[config.mk]
export PLATFORM = asap7
export DESIGN_NAME = motor_pwm_drive
export DESIGN_NICKNAME = d
export VERILOG_FILES = /design/src/rtl/motor_pwm_drive_pkg.sv /design/src/rtl/motor_pwm_drive_pwm_counter.sv /design/src/rtl/motor_pwm_drive.sv
export SDC_FILE = /design/constraint.sdc
export NUM_CORES = 1
export LEC_CHECK = 0
export BUFFER_PORTS_ARGS = -buffer_cell BUFx2_ASAP7_75t_R
export CORE_ASPECT_RATIO = 0.6
export CORE_UTILIZATION = 45
export CORNER = TC
export CTS_BUF_LIST = BUFx8_ASAP7_75t_R
export CTS_CLUSTER_SIZE = 10
export DETAILED_ROUTE_END_ITERATION = 8
export GPL_TIMING_DRIVEN = 0
export PLACE_DENSITY = 0.66
export SYNTH_ARGS = -nofsm -noshare
export SYNTH_HDL_FRONTEND = slang
export SYNTH_HIERARCHICAL = 1
export SYNTH_MINIMUM_KEEP_SIZE = 0
export SYNTH_SLANG_ARGS = --single-unit
[constraint.sdc]
# times in ps, capacitances in fF
create_clock -name clk -period 390 [get_ports clk]
set_input_delay 78 -clock clk [delete_from_list [all_inputs] [get_ports clk]]
set_output_delay 78 -clock clk [all_outputs]
set_load 10 [all_outputs]
[src/rtl/motor_pwm_drive_pkg.sv]
// Shared definitions for the rear-motor PWM drive.
// Motor speed codes must stay identical to the tracking/u-turn controller's
// encoding, because that block produces the registered code this drive consumes.
package motor_pwm_drive_pkg;

    localparam logic [1:0] MOTOR_STOP   = 2'b00;
    localparam logic [1:0] MOTOR_FOR    = 2'b01;
    localparam logic [1:0] MOTOR_BACK   = 2'b10;
    localparam logic [1:0] FAST_FORWARD = 2'b11;

    typedef enum logic [1:0] {
        ST_IDLE = 2'b00,
        ST_FWD  = 2'b01,
        ST_BACK = 2'b10,
        ST_DEAD = 2'b11
    } state_t;

    // Both forward codes (normal and fast) drive the bridge the same way round.
    function automatic logic is_forward(input logic [1:0] code);
        return (code == MOTOR_FOR) || (code == FAST_FORWARD);
    endfunction

endpackage

[src/rtl/motor_pwm_drive_pwm_counter.sv]
// Free-running PWM period counter with duty compare.
// Ports:
//   clk      - system clock
//   rst      - asynchronous active-low reset
//   duty     - clk cycles high per period
//   pwm      - combinational compare result (count < duty)
//   boundary - high in the last cycle of each period (count == PWM_PERIOD-1)
module motor_pwm_drive_pwm_counter #(
    parameter int PWM_PERIOD = 1000,
    parameter int CNT_W      = 10
) (
    input  logic             clk,
    input  logic             rst,
    input  logic [CNT_W-1:0] duty,
    output logic             pwm,
    output logic             boundary
);

    localparam logic [CNT_W-1:0] CNT_LAST = CNT_W'(PWM_PERIOD - 1);
    localparam logic [CNT_W-1:0] CNT_ZERO = {CNT_W{1'b0}};
    localparam logic [CNT_W-1:0] CNT_ONE  = CNT_W'(1'b1);

    logic [CNT_W-1:0] cnt_r;

    assign boundary = (cnt_r == CNT_LAST);
    assign pwm      = (cnt_r < duty);

    // Period counter: 0 .. PWM_PERIOD-1, then wraps.
    always_ff @(posedge clk or negedge rst) begin
        if (!rst) begin
            cnt_r <= CNT_ZERO;
        end else if (boundary) begin
            cnt_r <= CNT_ZERO;
        end else begin
            cnt_r <= cnt_r + CNT_ONE;
        end
    end

endmodule

[src/rtl/motor_pwm_drive.sv]
// Rear-motor H-bridge PWM drive with soft acceleration and reversal dead time.
// Ports:
//   clk      - system clock
//   rst      - asynchronous active-low reset
//   motor    - registered speed code (00 stop, 01 fwd, 10 back, 11 fast fwd)
//   in1      - H-bridge forward input (registered PWM)
//   in2      - H-bridge backward input (registered PWM)
//   duty     - currently applied duty in clk cycles per period
//   at_speed - duty has reached a nonzero target while driving
module motor_pwm_drive
    import motor_pwm_drive_pkg::*;
#(
    parameter int PWM_PERIOD = 1000,
    parameter int CNT_W      = 10,
    parameter int DUTY_FOR   = 600,
    parameter int DUTY_FAST  = 900,
    parameter int DUTY_BACK  = 600,
    parameter int RAMP_STEP  = 20,
    parameter int DEAD_TIME  = 5
) (
    input  logic             clk,
    input  logic             rst,
    input  logic [1:0]       motor,
    output logic             in1,
    output logic             in2,
    output logic [CNT_W-1:0] duty,
    output logic             at_speed
);

    localparam int DEAD_W = $clog2(DEAD_TIME + 1);

    localparam logic [CNT_W-1:0]  DUTY_ZERO  = {CNT_W{1'b0}};
    localparam logic [CNT_W-1:0]  DUTY_STEP  = CNT_W'(RAMP_STEP);
    localparam logic [CNT_W-1:0]  TGT_FOR    = CNT_W'(DUTY_FOR);
    localparam logic [CNT_W-1:0]  TGT_FAST   = CNT_W'(DUTY_FAST);
    localparam logic [CNT_W-1:0]  TGT_BACK   = CNT_W'(DUTY_BACK);
    localparam logic [DEAD_W-1:0] DEAD_ZERO  = {DEAD_W{1'b0}};
    localparam logic [DEAD_W-1:0] DEAD_ONE   = DEAD_W'(1'b1);
    localparam logic [DEAD_W-1:0] DEAD_LAST  = DEAD_W'(DEAD_TIME);

    state_t            state_r, state_nxt;
    logic [CNT_W-1:0]  duty_r, duty_nxt;
    logic [DEAD_W-1:0] dead_r, dead_nxt;
    logic [CNT_W-1:0]  target_s;
    logic              pwm_s, boundary_s;
    logic              in1_r, in2_r, at_speed_r;
    logic              in1_nxt, in2_nxt, at_speed_nxt;

    // Speeding up is stepped and saturates at the target; slowing down is
    // applied at once so the motor never keeps more torque than commanded.
    function automatic logic [CNT_W-1:0] ramp(input logic [CNT_W-1:0] cur,
                                              input logic [CNT_W-1:0] tgt);
        logic [CNT_W-1:0] res;
        if (cur >= tgt) begin
            res = tgt;
        end else if ((tgt - cur) > DUTY_STEP) begin
            res = cur + DUTY_STEP;
        end else begin
            res = tgt;
        end
        return res;
    endfunction

    motor_pwm_drive_pwm_counter #(
        .PWM_PERIOD (PWM_PERIOD),
        .CNT_W      (CNT_W)
    ) u_pwm_counter (
        .clk      (clk),
        .rst      (rst),
        .duty     (duty_r),
        .pwm      (pwm_s),
        .boundary (boundary_s)
    );

    // Target duty decoded from the speed code.
    always_comb begin
        target_s = DUTY_ZERO;
        case (motor)
            MOTOR_FOR:    target_s = TGT_FOR;
            FAST_FORWARD: target_s = TGT_FAST;
            MOTOR_BACK:   target_s = TGT_BACK;
            default:      target_s = DUTY_ZERO;
        endcase
    end

    // State, duty and dead-time counter registers.
    always_ff @(posedge clk or negedge rst) begin
        if (!rst) begin
            state_r <= ST_IDLE;
            duty_r  <= DUTY_ZERO;
            dead_r  <= DEAD_ZERO;
        end else begin
            state_r <= state_nxt;
            duty_r  <= duty_nxt;
            dead_r  <= dead_nxt;
        end
    end

    // Next-state, duty and dead-time logic.
    always_comb begin
        state_nxt = state_r;
        duty_nxt  = duty_r;
        dead_nxt  = dead_r;
        case (state_r)
            ST_IDLE: begin
                duty_nxt = DUTY_ZERO;
                dead_nxt = DEAD_ZERO;
                if (is_forward(motor)) begin
                    state_nxt = ST_FWD;
                end else if (motor == MOTOR_BACK) begin
                    state_nxt = ST_BACK;
                end else begin
                    state_nxt = ST_IDLE;
                end
            end
            ST_FWD: begin
                if (motor == MOTOR_STOP) begin
                    state_nxt = ST_IDLE;
                    duty_nxt  = DUTY_ZERO;
                end else if (motor == MOTOR_BACK) begin
                    state_nxt = ST_DEAD;
                    duty_nxt  = DUTY_ZERO;
                    dead_nxt  = DEAD_ZERO;
                end else if (boundary_s) begin
                    duty_nxt = ramp(duty_r, target_s);
                end else begin
                    duty_nxt = duty_r;
                end
            end
            ST_BACK: begin
                if (motor == MOTOR_STOP) begin
                    state_nxt = ST_IDLE;
                    duty_nxt  = DUTY_ZERO;
                end else if (is_forward(motor)) begin
                    state_nxt = ST_DEAD;
                    duty_nxt  = DUTY_ZERO;
                    dead_nxt  = DEAD_ZERO;
                end else if (boundary_s) begin
                    duty_nxt = ramp(duty_r, target_s);
                end else begin
                    duty_nxt = duty_r;
                end
            end
            ST_DEAD: begin
                // The full dead time is served even if the command swings back
                // to the original direction; only a stop cuts it short.
                duty_nxt = DUTY_ZERO;
                if (motor == MOTOR_STOP) begin
                    state_nxt = ST_IDLE;
                end else if (boundary_s) begin
                    dead_nxt = dead_r + DEAD_ONE;
                    if ((dead_r + DEAD_ONE) == DEAD_LAST) begin
                        state_nxt = is_forward(motor) ? ST_FWD : ST_BACK;
                    end else begin
                        state_nxt = ST_DEAD;
                    end
                end else begin
                    state_nxt = ST_DEAD;
                end
            end
            default: begin
                state_nxt = ST_IDLE;
                duty_nxt  = DUTY_ZERO;
                dead_nxt  = DEAD_ZERO;
            end
        endcase
    end

    // Output decode: gating on the next state makes stop/reversal drop the
    // bridge inputs on the very edge that sees the new command.
    always_comb begin
        in1_nxt = 1'b0;
        in2_nxt = 1'b0;
        case (state_nxt)
            ST_FWD:  in1_nxt = pwm_s;
            ST_BACK: in2_nxt = pwm_s;
            default: begin
                in1_nxt = 1'b0;
                in2_nxt = 1'b0;
            end
        endcase
        at_speed_nxt = ((state_nxt == ST_FWD) || (state_nxt == ST_BACK)) &&
                       (target_s != DUTY_ZERO) && (duty_nxt == target_s);
    end

    // Registered bridge and status outputs.
    always_ff @(posedge clk or negedge rst) begin
        if (!rst) begin
            in1_r      <= 1'b0;
            in2_r      <= 1'b0;
            at_speed_r <= 1'b0;
        end else begin
            in1_r      <= in1_nxt;
            in2_r      <= in2_nxt;
            at_speed_r <= at_speed_nxt;
        end
    end

    assign in1      = in1_r;
    assign in2      = in2_r;
    assign duty     = duty_r;
    assign at_speed = at_speed_r;

endmodule

# --- After elaboration in Yosys (flattened, before gate mapping) ---
# Cells that the tools add are included.
word_totals:
  rom_bits: 0
  ramBits: 0
  ff_bits: 28
  latchBits: 0
  mem_count: 0
  input_bits: 4
  out_inout_bits: 13
  wordCells: 71
classes:
  mux: 30
  bitwise_logic: 0
  n_reduce_logical: 10
  mul: 0
  add_sub_neg: 4
  n_shift: 0
  n_lt_le_gt_ge: 3
  eq_ne: 17
  div_mod_pow: 0
op_table:
  columns: ["cell", "count"]
  rows:
  - ["10-bit two-way mux", 8]
  - ["10-bit one-hot mux with 3 select lines", 1]
  - ["2-bit two-way mux", 10]
  - ["10-bit one-hot mux with 2 select lines", 1]
  - ["3-bit two-way mux", 6]
  - ["2-bit != test (second input constant)", 6]
  - ["3-bit one-hot mux with 4 select lines", 1]
  - ["10-bit by 1-bit adder with 10-bit output (second input constant)", 1]
  - ["10-bit by 5-bit adder with 10-bit output (second input constant)", 1]
  - ["10-bit equality test", 1]
  - ["10-bit equality test (second input constant)", 1]
  - ["2-bit equality test (second input constant)", 5]
  - ["10-bit >= comparator", 1]
  - ["10-bit by 5-bit > comparator with 1-bit output (second input constant)", 1]
  - ["10-bit < comparator", 1]
  - ["10-bit nonzero test", 1]
  - ["10-bit subtractor", 1]
  - ["2-bit one-hot mux with 4 select lines", 1]
  - ["2-bit by 1-bit equality test with 1-bit output (second input constant)", 3]
  - ["6-bit AND reduction", 1]
  - ["2-bit logical NOT", 2]
  - ["2-bit OR reduction", 2]
  - ["3-bit by 1-bit adder with 3-bit output (second input constant)", 1]
  - ["3-bit equality test (second input constant)", 1]
  - ["other kinds (3)", 6]

# --- Depth between registers and ports, before layout ---
# Gate-level depths: netlist (run 1).
depth:
  word_depth: 13
  mapped_depth: 12
  depth_no_buf: 11

# --- By module ---
# Netlist (run 1), hierarchy kept.
by_module_without_submodules:
  columns: ["mod", "seq_area_each_um2", "instances", "area_per_inst_um2", "cells_each"]
  rows:
  - ["motor_pwm_drive", 6.823, 1, 28.533, 237]
  - ["motor_pwm_drive_pwm_counter", 3.791, 1, 9.287, 61]

# --- Least setup slack after synthesis (run 1) ---
# OpenSTA, ideal clock, no wires.
synth_timing:
  path_type: "reg2reg"
  from: "register duty_r[2] (netlist: duty[2])"
  to: "register at_speed_r (netlist: at_speed)"
  setup_time_ps: 19.6
  period_less_slack_ps: 456.9
  t_required_ps: 370.4
  path_stages_with_launch: 13
  path_slack_ps: -66.9
  n_path_buf: 2
  t_arrival_ps: 437.3
  path_cell_list: "DFFASRHQNx1 -> BUFx3 -> INVx1 -> AND3x1 -> OA21x2 -> OA211x2 -> AO221x1 -> AND4x1 -> BUFx2 -> AO21x1 -> AND3x1 -> AND4x1 -> OA211x2"
synth_via:
  elab_chain_len: 10
  word_cells_on_any_way: 14
  cone_classes: "add/sub: 2; order compare: 2; eq/ne: 1; mux: 8; reduce/logical: 1"
synth_lines:
  columns: ["item", "line", "text"]
  rows:
  - ["start, declared", "motor_pwm_drive.sv:42", "logic [CNT_W-1:0] duty_r, duty_nxt;"]
  - ["start signal, assigned", "motor_pwm_drive.sv:94", "duty_r <= duty_nxt;"]
  - ["10-bit subtractor", "motor_pwm_drive.sv:56", "end else if ((tgt - cur) > DUTY_STEP) begin"]
  - ["10-bit by 5-bit > comparator with 1-bit output", "motor_pwm_drive.sv:56", null]
  - ["10-bit two-way mux", "motor_pwm_drive.sv:56", null]
  - ["10-bit two-way mux", "motor_pwm_drive.sv:54", "if (cur >= tgt) begin"]
  - ["10-bit two-way mux (*)", "motor_pwm_drive.sv:124", "end else if (boundary_s) begin"]
  - ["10-bit two-way mux (on tied branches)", "motor_pwm_drive.sv:120, motor_pwm_drive.sv:134", null]
  - ["10-bit two-way mux (on tied branches)", "motor_pwm_drive.sv:117, motor_pwm_drive.sv:131", null]
  - ["10-bit one-hot mux with 3 select lines (*)", "motor_pwm_drive.sv:104", "case (state_r)"]
  - ["10-bit equality test (*)", "motor_pwm_drive.sv:183", "(target_s != DUTY_ZERO) && (duty_nxt == target_s);"]
  - ["1-bit logical AND (*)", "motor_pwm_drive.sv:183", null]
  - ["named net at_speed_nxt", "motor_pwm_drive.sv:47", "logic in1_nxt, in2_nxt, at_speed_nxt;"]
  - ["end signal, assigned", "motor_pwm_drive.sv:195", "at_speed_r <= at_speed_nxt;"]
  - ["end, declared", "motor_pwm_drive.sv:46", "logic in1_r, in2_r, at_speed_r;"]
# Mark *: on every way through the listed nets, which the timed path passes. The rest lies on a longest branch.
# A chain may end at the register's enable or synchronous reset.

# --- Final worst setup path (run 1) ---
layout_timing:
  from: "register duty_r[2] (netlist: duty[2])"
  to: "register at_speed_r (netlist: at_speed)"
layout_via:
  elab_chain_len: 10
  word_cells_on_any_way: 14
  cone_classes: "add/sub: 2; order compare: 2; eq/ne: 1; mux: 8; reduce/logical: 1"
layout_lines:
  columns: ["item", "line"]
  rows:
  - ["10-bit subtractor", "motor_pwm_drive.sv:56"]
  - ["10-bit by 5-bit > comparator with 1-bit output", "motor_pwm_drive.sv:56"]
  - ["10-bit two-way mux", "motor_pwm_drive.sv:56"]
  - ["10-bit two-way mux (*)", "motor_pwm_drive.sv:54"]
  - ["10-bit two-way mux (*)", "motor_pwm_drive.sv:124"]
  - ["10-bit two-way mux (on tied branches)", "motor_pwm_drive.sv:120, motor_pwm_drive.sv:134"]
  - ["10-bit two-way mux (on tied branches)", "motor_pwm_drive.sv:117, motor_pwm_drive.sv:131"]
  - ["10-bit one-hot mux with 3 select lines (*)", "motor_pwm_drive.sv:104"]
  - ["named net duty_nxt[3]", "motor_pwm_drive.sv:42"]
  - ["10-bit equality test (*)", "motor_pwm_drive.sv:183"]
  - ["1-bit logical AND (*)", "motor_pwm_drive.sv:183"]
  - ["named net at_speed_nxt", "motor_pwm_drive.sv:47"]
# Marks and branches as above.

==> flow_metrics.tcl, run 1 <==
set metrics [dict create \
    antenna_left 0 \
    r2r-end "at_speed$_DFF_PN0_" \
    worstPathMaxFanout 5 \
    dpl.hpwl_um 657 \
    setup_viol 3 \
    setup_ws_ps -38.8 \
    pwr-share-comb_pct 22.9 \
    final.min_clock_period_ps 429 \
    drtPass1Iterations 4 \
    power_leakage_nw 43.9 \
    violations "setup timing" \
    via_count 3238 \
    async_reset_ff_share_pct 100 \
    power.internal_mw 0.100 \
    wl_m2_um 356 \
    worst-slew-pin-transition_ps 128 \
    h-tree-depth 1 \
    p_sw_share_pct 31.9 \
    worstReg2RegStart "duty[2]$_DFF_PN0_" \
    irDropWorstVdd_uv 1560 \
    synth_largest_type_area_fraction_pct 28.1 \
    routed-wl-m4_um 130 \
    io_pins 17 \
    slew_violations 0 \
    clock.fmax_mhz 2330 \
    final_hold_viol_count 0 \
    total_switching_power_mw 0.0467 \
    holdCritPathClass "in -> async" \
    crit_path_cell_trace "AO32x1 -> AO32x1 -> OR4x1 -> AO32x1 -> XOR2x2 -> OR4x1 -> AND4x1 -> AOI211x1 -> BUFx3 -> AOI211x1 -> OA211x2" \
    via_count_of_the_first_global_routing_pass 2631 \
    synth_top_cells_by_count "DFFASRHQNx1_ASAP7_75t_R, INVx1_ASAP7_75t_R, AND3x1_ASAP7_75t_R, AO21x1_ASAP7_75t_R, AND2x2_ASAP7_75t_R" \
    timing.critical_path.from_type "flip-flop" \
    filler_cell_count 448 \
    gp_routability_congestion 0.554 \
    postSynthRegisterBits 28 \
    worst_slew_margin_rel_pct 59.9 \
    clock_sink_count 28 \
    floorplan.rows 26 \
    tritoncts.num_buffers 3 \
    die_w_um 13.8 \
    critical_path_arrival_ps 462 \
    reg2reg_setup_slack_ps -39 \
    clk_latency_ps 48 \
    p_seq_share_pct 35.2 \
    yosysWarnings 33 \
    diodes 0 \
    cp_slowest_cell "DFFASRHQNx1_ASAP7_75t_R" \
    clkTransAtPathRegs_ps 20 \
    synth_area_per_cell_um2 0.127 \
    y_dimension_of_the_die_um 9.10 \
    netlist_top_cells_area "DFFASRHQNx1_ASAP7_75t_R, AND3x1_ASAP7_75t_R, AO21x1_ASAP7_75t_R" \
    global_route.overflow_total 0 \
    buffer_ports.inserted 14 \
    placed_cells_incl_taps 390 \
    grt_max_degree 29 \
    via_per_inst 7.76 \
    drt_iter0_markers 50 \
    dr_wl_m3_um 390 \
    clock_power_share_pct 42.0 \
    yosysUniqueCellTypes 35 \
    post_drt_wl_per_cell_um 2.13 \
    rsz_0062_raised_after_global_routing "yes" \
    clockRootBuffer "BUFx8_ASAP7_75t_R" \
    ff2ff_path_depth 11 \
    drcViolationCount 0 \
    status "finished with violations" \
    final_min_period_over_clock_period_pct 110 \
    worst-setup-path-type "reg -> reg" \
    tritoncts "built" \
    ys_seq_area_share_pct 28.1 \
    critPathRequiredTime_ps 423 \
    pwr_density_cell_nw_per_um2 3260 \
    fin_tns_setup_ps -78.2 \
    clock_skew_ps 2.80 \
    total_die_area_um2 126 \
    cpMostUsedCell "AO32x1_ASAP7_75t_R" \
    initial_utilization_pct 45.8 \
    wire_length_of_the_first_global_routing_pass_um 1370 \
    relative_area_change_from_synthesis_to_final_layout_pct 18.9 \
    ys_dominant_reg_cell "DFFASRHQNx1_ASAP7_75t_R" \
    fin_util_pct 54.4 \
    drive_above_1_share_pct 43.6 \
    synthDominantAreaCellType "DFFASRHQNx1_ASAP7_75t_R" \
    wl_um 889 \
    core-area_um2 82.6 \
    maxCapViolCount 0 \
    syn-cell-area_um2 37.8 \
    cts.path.max_buffers 2 \
    grtUsageTotal_pct 8.74 \
    crit_path_end_kind "flip-flop" \
    synthCells 298 \
    fin_cells 417 \
    holdBufCountCts 0 \
    cp_slowest_stage_delay_ps 77 \
    nets 370 \
    post-layout-total-power_mw 0.147 \
]
## final cells by class
class	count	area, µm²	area share (%)
sequential	28	10.6	23.6
clock buffer	4	0.700	1.56
buffer	19	2.04	4.54
inverter	28	1.33	2.95
timing repair buffer	37	3.09	6.87
tie	28	1.22	2.72
tap	52	1.52	3.37
multi-input combinational	221	24.5	54.4
## sequential cells by signal (all words and copies together) (netlist names)
| signal | cells |
|---|---|
| state_r | 2 |
| at_speed | 1 |
| in1 | 1 |
| in2 | 1 |
| u_pwm_counter/cnt_r | 10 |
| dead_r | 3 |
| duty | 10 |
## metal layers
layer	up-vias	share of wire, %	GRT usage [%]
M1	1177	-	-
M2	1799	40	23.4
M3	246	44	15.3
M4	16	15	2.56
M5	0	1.2	0.988
M6	0	0	0
M7	-	0	0
## stage by stage
step                instance area, µm²  setup WS [ps]  hold slack (ps)
floorplan                         39.3          -37.4             56.8
global placement                  41.9          -71.1             65.6
detailed placement                41.9          -69.3             66.2
CTS                               43.9          -40.9             49.0
global route                      45.0          -48.0             49.6
finish                            45.0          -38.8             47.1
## worst max-delay path: cells and delay by family (launching register included)
| family | cells | cell delay, ps |
|---|---|---|
| and+or+nand+nor | 3 | 102 |
| AOI/OAI and AO/OA | 6 | 170 |
| buffers and inverters | 1 | 26 |
| xor gates and xnor gates | 1 | 35 |
| DFF | 1 | 77 |
## cells by family after synthesis
family / count (synthesis) / synth area share [%]
DFF: 28 / 28.1
adders and majority gates: 5 / 1.73
AOI/OAI and AO/OA: 88 / 27.6
and+or+nand+nor: 107 / 25.8
xor gates and xnor gates: 21 / 8.91
buffers and inverters: 47 / 7.59
other: 2 / 0.231
## layout by cell type, fill, tap and decap left out, types with 7 or more instances in the layout
| master | instances |
|---|---|
| XOR2x2_ASAP7_75t_R | 9 |
| AND2x2_ASAP7_75t_R | 20 |
| INVx2_ASAP7_75t_R | 7 |
| BUFx2_ASAP7_75t_R | 24 |
| OR3x1_ASAP7_75t_R | 10 |
| OA211x2_ASAP7_75t_R | 12 |
| AND3x1_ASAP7_75t_R | 25 |
| OA21x2_ASAP7_75t_R | 14 |
| TIEHIx1_ASAP7_75t_R | 28 |
| DFFASRHQNx1_ASAP7_75t_R | 28 |
| XNOR2x2_ASAP7_75t_R | 12 |
| OR2x2_ASAP7_75t_R | 7 |
| NOR2x1_ASAP7_75t_R | 10 |
| INVx1_ASAP7_75t_R | 21 |
| AO32x1_ASAP7_75t_R | 7 |
| OAI21x1_ASAP7_75t_R | 8 |
| AND4x1_ASAP7_75t_R | 8 |
| AO21x1_ASAP7_75t_R | 23 |
| BUFx3_ASAP7_75t_R | 26 |
| NAND2x1_ASAP7_75t_R | 11 |
| OR4x1_ASAP7_75t_R | 9 |
## worst max path at each step
stage / from / endpoint / slack (ps) / cells past startpoint
4_1_cts: duty[2]$_DFF_PN0_ / at_speed$_DFF_PN0_ / -41 / 10
5_1_grt: duty[2]$_DFF_PN0_ / at_speed$_DFF_PN0_ / -48 / 11
6_report: duty[2]$_DFF_PN0_ / at_speed$_DFF_PN0_ / -39 / 11
3_5_place_dp: motor[1] / at_speed$_DFF_PN0_ / -69 / 12
2_1_floorplan: motor[0] / at_speed$_DFF_PN0_ / -37 / 11
3_3_place_gp: motor[0] / at_speed$_DFF_PN0_ / -71 / 11
## power by group through the flow
stage,clock network [mW],logic (mW),registers (mW)
floorplan,0,0.0279,0.0530
global placement,0,0.0324,0.0531
detailed placement,0,0.0326,0.0531
CTS,0.0623,0.0327,0.0517
global route,0.0637,0.0351,0.0517
finish,0.0616,0.0336,0.0516
## timing repair
| item | CTS | global route |
|---|---|---|
| setup buffers | 12 | 11 |
| pin swaps | 8 | 5 |
| cloned | 0 | 0 |
| resized for setup | 7 | 5 |
| setup endpoints to repair | 9 | 9 |
Power figures use the tool's default switching activity.
==> run 2: changes to the inputs <==
- SYNTH_HIERARCHICAL: 1 -> not set
- SYNTH_MINIMUM_KEEP_SIZE: 0 -> not set
==> run 2 against run 1 <==
Against the previous run: the flow still finishes with violations (setup timing); sequential share of layout area grew 1.1 points; register-to-register slack got worse by 33 ps; via count down 4.5%; wire length fell by 6.2%; worst hold slack worse by 1.6 ps; area after synthesis is 1.0% lower; largest cell class unchanged; critical path depth is the same; global-route usage down 0.45 points; utilization decreased by 0.051 points.
==> flow_metrics.tcl, run 2 <==
set metrics [dict create \
    status "finished with violations" \
    violations "setup timing" \
    drive_above_1_share_pct 36.4 \
    via_count_of_the_first_global_routing_pass 2636 \
    ys_dominant_reg_cell "DFFASRHQNx1_ASAP7_75t_R" \
    ff2ff_path_depth 11 \
    h-tree-depth 1 \
    crit_path_end "at_speed$_DFF_PN0_" \
    netlist_top_cells_area "DFFASRHQNx1_ASAP7_75t_R, OR3x1_ASAP7_75t_R, AND3x1_ASAP7_75t_R" \
    crit_path_end_kind "flip-flop" \
    clkTransAtPathRegs_ps 20 \
    clockRootBuffer "BUFx8_ASAP7_75t_R" \
    cts.path.max_buffers 2 \
    gp_routability_congestion 0.564 \
    global_route.overflow_total 0 \
    synthCells 298 \
    synth_top_cells_by_count "DFFASRHQNx1_ASAP7_75t_R, INVx1_ASAP7_75t_R, OR3x1_ASAP7_75t_R" \
    postSynthRegisterBits 28 \
    synthDominantAreaCellType "DFFASRHQNx1_ASAP7_75t_R" \
    worstReg2RegStart "duty[0]$_DFF_PN0_" \
    post_drt_wl_per_cell_um 2.07 \
    clk_latency_ps 48 \
    diodes 0 \
    timing.critical_path.from_type "flip-flop" \
    clock_skew_ps 3.37 \
    drtPass1Iterations 4 \
    tritoncts "built" \
    total_die_area_um2 125 \
    core-area_um2 79.1 \
    worst-setup-path-type "reg -> reg" \
    pwr_density_cell_nw_per_um2 3450 \
    r2r-end "at_speed$_DFF_PN0_" \
    final_cell_mix "BUFx2_ASAP7_75t_R, DFFASRHQNx1_ASAP7_75t_R, TIEHIx1_ASAP7_75t_R" \
    reg2reg_setup_slack_ps -72 \
    via_count 3093 \
    power_leakage_nw 38.1 \
    floorplan.rows 25 \
    y_dimension_of_the_die_um 9.07 \
    grtUsageTotal_pct 8.29 \
    syn-cell-area_um2 37.4 \
    async_reset_ff_share_pct 100 \
    clock.fmax_mhz 2160 \
    filler_cell_count 423 \
    tritoncts.num_buffers 3 \
    setup_ws_ps -72.0 \
    antenna_left 0 \
    routed-wl-m4_um 104 \
    fin_util_pct 54.4 \
    nets 357 \
    fin_tns_setup_ps -285 \
    clock_sink_count 28 \
    final_min_period_over_clock_period_pct 118 \
    io_pins 17 \
    critical_path_arrival_ps 493 \
    worst_slew_margin_rel_pct 58.5 \
    leading_cell_type_in_the_layout_fill_and_taps_excluded "BUFx2_ASAP7_75t_R" \
    cp-startpoint "duty[0]$_DFF_PN0_" \
    grt_max_degree 29 \
    seq_area_um2 10.6 \
    wire_length_of_the_first_global_routing_pass_um 1320 \
    maxCapViolCount 0 \
    worstPathMaxFanout 4 \
    drcViolationCount 0 \
    slew_violations 0 \
    worst-slew-pin-transition_ps 133 \
    ys_seq_area_share_pct 28.3 \
    dpl.hpwl_um 633 \
    rsz_0062_raised_after_global_routing "yes" \
    die_w_um 13.8 \
    final.min_clock_period_ps 462 \
    wl_m2_um 366 \
    holdBufCountCts 0 \
    drt_iter0_markers 80 \
    dr_wl_m3_um 356 \
    synthMostInstantiatedCell "DFFASRHQNx1_ASAP7_75t_R" \
    yosysUniqueCellTypes 40 \
    final_hold_viol_count 0 \
    multi_input_area_um2 24.0 \
    wl_um 834 \
    critPathRequiredTime_ps 421 \
    synth_area_per_cell_um2 0.126 \
    setup_viol 8 \
    irDropWorstVdd_uv 1890 \
    buffer_ports.inserted 15 \
    yosysWarnings 1 \
    holdCritPathClass "in -> async" \
    relative_area_change_from_synthesis_to_final_layout_pct 14.8 \
    via_per_inst 7.69 \
    initial_utilization_pct 47.3 \
    synth_largest_type_area_fraction_pct 28.3 \
]
==> run 2: cell count changes after synthesis, sizes merged, moves of 3 or more <==
cell,change
NAND3,+3
AND4,-4
XOR2,-6
OR3,+13
OAI21,-3
AND2,-4
AND3,-3
AOI21,+3
AO21,-5
NAND2,+10
==> run 2: layout make-up <==
| type | count | area share (%) |
|---|---|---|
| Buffer | 19 | 4.04 |
| Tie cell | 28 | 2.85 |
| Tap cell | 50 | 3.39 |
| Timing Repair Buffer | 24 | 4.78 |
| Multi-Input combinational cell | 223 | 55.9 |
| Sequential cell | 28 | 24.7 |
| Clock buffer | 4 | 1.63 |
| Inverter | 26 | 2.75 |
==> run 2: how the worst min path moves through the flow <==
stage	from	endpoint	slack, ps
finish	rst	duty[8]$_DFF_PN0_	45
global route	rst	state_r[1]$_DFF_PN0_	50
CTS	rst	in2$_DFF_PN0_	50
detailed placement	u_pwm_counter.cnt_r[0]$_DFF_PN0_	u_pwm_counter.cnt_r[0]$_DFF_PN0_	61
global placement	u_pwm_counter.cnt_r[0]$_DFF_PN0_	u_pwm_counter.cnt_r[0]$_DFF_PN0_	61
floorplan	rst	at_speed$_DFF_PN0_	57
==> run 2: kinds of logic (layout without fill, tap and decap cells) <==
family | count (synthesis) | in the layout | synth area share [%]
AOI/OAI and AO/OA | 77 | 77 | 24.1
xor gates and xnor gates | 16 | 16 | 6.93
adders and majority gates | 7 | 7 | 2.45
buffers and inverters | 46 | 73 | 7.71
DFF | 28 | 28 | 28.3
other | 1 | 28 | 0.117
and+or+nand+nor | 123 | 123 | 30.3
==> run 2: stage by stage <==
stage | cell area [µm²] | hold slack [ps] | std cells | power, mW | worst slack [ps]
4_1_cts | 42.9 | 49.8 | 401 | 0.149 | -76.5
3_3_place_gp | 41.3 | 60.6 | 390 | 0.0865 | -122
3_5_place_dp | 41.3 | 61.1 | 390 | 0.0865 | -123
6_report | 43.0 | 45.4 | 402 | 0.149 | -72.0
2_1_floorplan | 38.8 | 56.8 | 325 | 0.0811 | -71.4
5_1_grt | 43.0 | 49.6 | 402 | 0.153 | -83.4
==> run 2: timing repair <==
| action | CTS | global route |
|---|---|---|
| pin swaps | 7 | 5 |
| resized for setup | 4 | 1 |
| endpoints found under the setup margin | 7 | 9 |
| setup buffers | 8 | 1 |
==> run 2: worst max-delay path, cell delays in order, from the launching register on <==
cell,delay [ps]
DFFASRHQNx1_ASAP7_75t_R,72
AO32x1_ASAP7_75t_R,42
AO32x1_ASAP7_75t_R,40
OR4x1_ASAP7_75t_R,36
AND5x1_ASAP7_75t_R,23
OR4x1_ASAP7_75t_R,41
OR4x2_ASAP7_75t_R,49
BUFx6f_ASAP7_75t_R,22
OA211x2_ASAP7_75t_R,35
AOI221x1_ASAP7_75t_R,24
AO32x1_ASAP7_75t_R,29
OA211x2_ASAP7_75t_R,29
==> run 2: metal layers <==
layer	global-route usage, %	up-vias	part of all wire (%)
M1	-	1138	-
M2	22.4	1743	44
M3	14.6	204	43
M4	2.35	8	12
M5	0.674	0	0.84
M6	0	0	0
M7	0	-	0
==> run 2: power by group <==
part	internal [mW]	leakage (nW)	total, mW	switching (mW)
registers	0.0508	4.23	0.0516	0.000737
logic	0.0150	32.9	0.0359	0.0209
clock network	0.0349	0.955	0.0611	0.0262
total	0.101	38.1	0.149	0.0478
==> run 3: changes to the inputs <==
- CORE_UTILIZATION: 45 -> 57
- PLACE_DENSITY: 0.66 -> 0.8
==> run 3 against run 2 <==
Against the previous run: the flow still finishes with violations (setup timing); wire length is 0.84% higher; final area decreased by 1.0%; sequential cell count did not move; count of clock-buffer cells in the layout unchanged; via count grew 0.19%; register-to-register slack better by 6 ps; non-clock buffer count down 1; worst setup slack better by 6.4 ps; clock skew is essentially flat; combinational power decreased by 2%; utilization grew 14 points; global-route usage increased by 1.8 points.
==> flow_metrics.tcl, run 3 (synthesized netlist as in run 2, its figures left out) <==
set metrics [dict create \
    status "finished with violations" \
    violations "setup timing" \
    filler_cell_count 348 \
    final.min_clock_period_ps 456 \
    initial_utilization_pct 60.5 \
    setup_viol 7 \
    clockRootBuffer "BUFx8_ASAP7_75t_R" \
    via_per_inst 7.85 \
    clock.fmax_mhz 2190 \
    dpl.hpwl_um 629 \
    floorplan.rows 22 \
    rsz_0062_raised_after_global_routing "yes" \
    drive_above_1_share_pct 36.2 \
    pwr_density_cell_nw_per_um2 3480 \
    core-area_um2 61.9 \
    post_drt_wl_per_cell_um 2.13 \
    irDropWorstVdd_uv 2740 \
    worstPathMaxFanout 4 \
    setup_ws_ps -65.6 \
    final_min_period_over_clock_period_pct 117 \
    antenna_left 0 \
    worst-setup-path-type "reg -> reg" \
    clkTransAtPathRegs_ps 20 \
    groute.layer.m3.usage_pct 17.5 \
    critical_path_arrival_ps 498 \
    y_dimension_of_the_die_um 8.28 \
    buffer_ports.inserted 15 \
    total_die_area_um2 103 \
    global_route.usage.m4_pct 2.54 \
    multi_input_area_um2 24.0 \
    worst_hold_slack_ps 47.0 \
    clk_latency_ps 48 \
    holdCritPathClass "in -> async" \
    die_w_um 12.5 \
    grtUsageTotal_pct 10.1 \
    worst-slew-pin-transition_ps 124 \
    diodes 0 \
    global_route.overflow_total 0 \
    via_count 3099 \
    slew_violations 0 \
    clock_skew_ps 3.41 \
    fin_tns_setup_ps -202 \
    tritoncts "built" \
    drtPass1Iterations 3 \
    grt_max_degree 29 \
    grt_peak_use_layer "M2" \
    critPathRequiredTime_ps 432 \
    tritoncts.num_buffers 3 \
    wire_length_of_the_first_global_routing_pass_um 1320 \
    timing.critical_path.from_type "flip-flop" \
    io_pins 17 \
    worst_slew_margin_rel_pct 61.3 \
    maxCapViolCount 0 \
    drt_iter0_markers 131 \
    h-tree-depth 1 \
    power_leakage_nw 37.4 \
    dp_worst_setup_slack_ps -121 \
    cts.path.max_buffers 2 \
    clock_sink_count 28 \
    drcViolationCount 0 \
    wl_um 841 \
    grt_use_m2_pct 28.3 \
    final_cell_mix "BUFx2_ASAP7_75t_R, DFFASRHQNx1_ASAP7_75t_R, TIEHIx1_ASAP7_75t_R" \
    nets 356 \
    gp_routability_congestion 0.568 \
    crit_path_end_kind "flip-flop" \
    final_hold_viol_count 0 \
    leading_cell_type_in_the_layout_fill_and_taps_excluded "BUFx2_ASAP7_75t_R" \
    relative_area_change_from_synthesis_to_final_layout_pct 13.7 \
    seq_area_um2 10.6 \
    via_count_of_the_first_global_routing_pass 2603 \
]
run 3: area by class of cell:
cell class	count	area share, %
sequential	28	24.9
tap	44	3.01
timing repair buffer	23	4.21
multi-input combinational	223	56.5
buffer	19	4.08
tie	28	2.88
clock buffer	4	1.64
inverter	26	2.77
run 3: timing repair:
action,CTS,global route
setup endpoints to repair,7,9
pin swaps,10,8
setup buffers,6,3
gates resized for setup,2,2
hold buffers,0,0
run 3: power by group:
group,total (mW),leakage (nW),switching (mW),internal [mW]
registers,0.0516,4.23,0.000723,0.0508
clock network,0.0610,0.955,0.0261,0.0349
logic,0.0353,32.2,0.0211,0.0142
run 3: final timing paths:
| path | from | end | slack (ps) | cells after the start |
|---|---|---|---|---|
| hold reg to reg | u_pwm_counter.cnt_r[0]$_DFF_PN0_ | u_pwm_counter.cnt_r[0]$_DFF_PN0_ | 63 | 0 |
| min in group clk | u_pwm_counter.cnt_r[0]$_DFF_PN0_ | u_pwm_counter.cnt_r[0]$_DFF_PN0_ | 63 | 0 |
| hold / removal | rst | state_r[0]$_DFF_PN0_ | 47 | 1 |
| max in group asynchronous | rst | duty[4]$_DFF_PN0_ | 315 | 1 |
| setup / recovery | duty[0]$_DFF_PN0_ | at_speed$_DFF_PN0_ | -66 | 10 |
| setup reg to reg | duty[0]$_DFF_PN0_ | at_speed$_DFF_PN0_ | -66 | 10 |
run 3: routing by layer:
layer | wire length [µm] | part of all wire [%]
M2 | 336 | 40
M3 | 376 | 45
M4 | 122 | 15
M5 | 7 | 0.83
M6 | 0 | 0
M7 | 0 | 0
run 3: through the flow:
step	utilization, %	instance area [µm²]	total power [mW]	std cells
final	68.7	42.6	0.148	395
after global placement	66.5	41.1	0.0865	384
after detailed placement	66.5	41.1	0.0868	384
after floorplan	-	38.8	0.0811	325
after CTS	68.3	42.3	0.147	393
after global routing	68.7	42.6	0.151	395
run 3: worst max-delay path, cell delays in order (launching register included):
cell	delay, ps
DFFASRHQNx1_ASAP7_75t_R	73
AO32x1_ASAP7_75t_R	41
AO32x1_ASAP7_75t_R	40
OR4x1_ASAP7_75t_R	36
AND5x1_ASAP7_75t_R	23
OR4x1_ASAP7_75t_R	40
OR4x2_ASAP7_75t_R	53
OA211x2_ASAP7_75t_R	42
AO221x1_ASAP7_75t_R	38
XNOR2x1_ASAP7_75t_R	23
OA211x2_ASAP7_75t_R	38
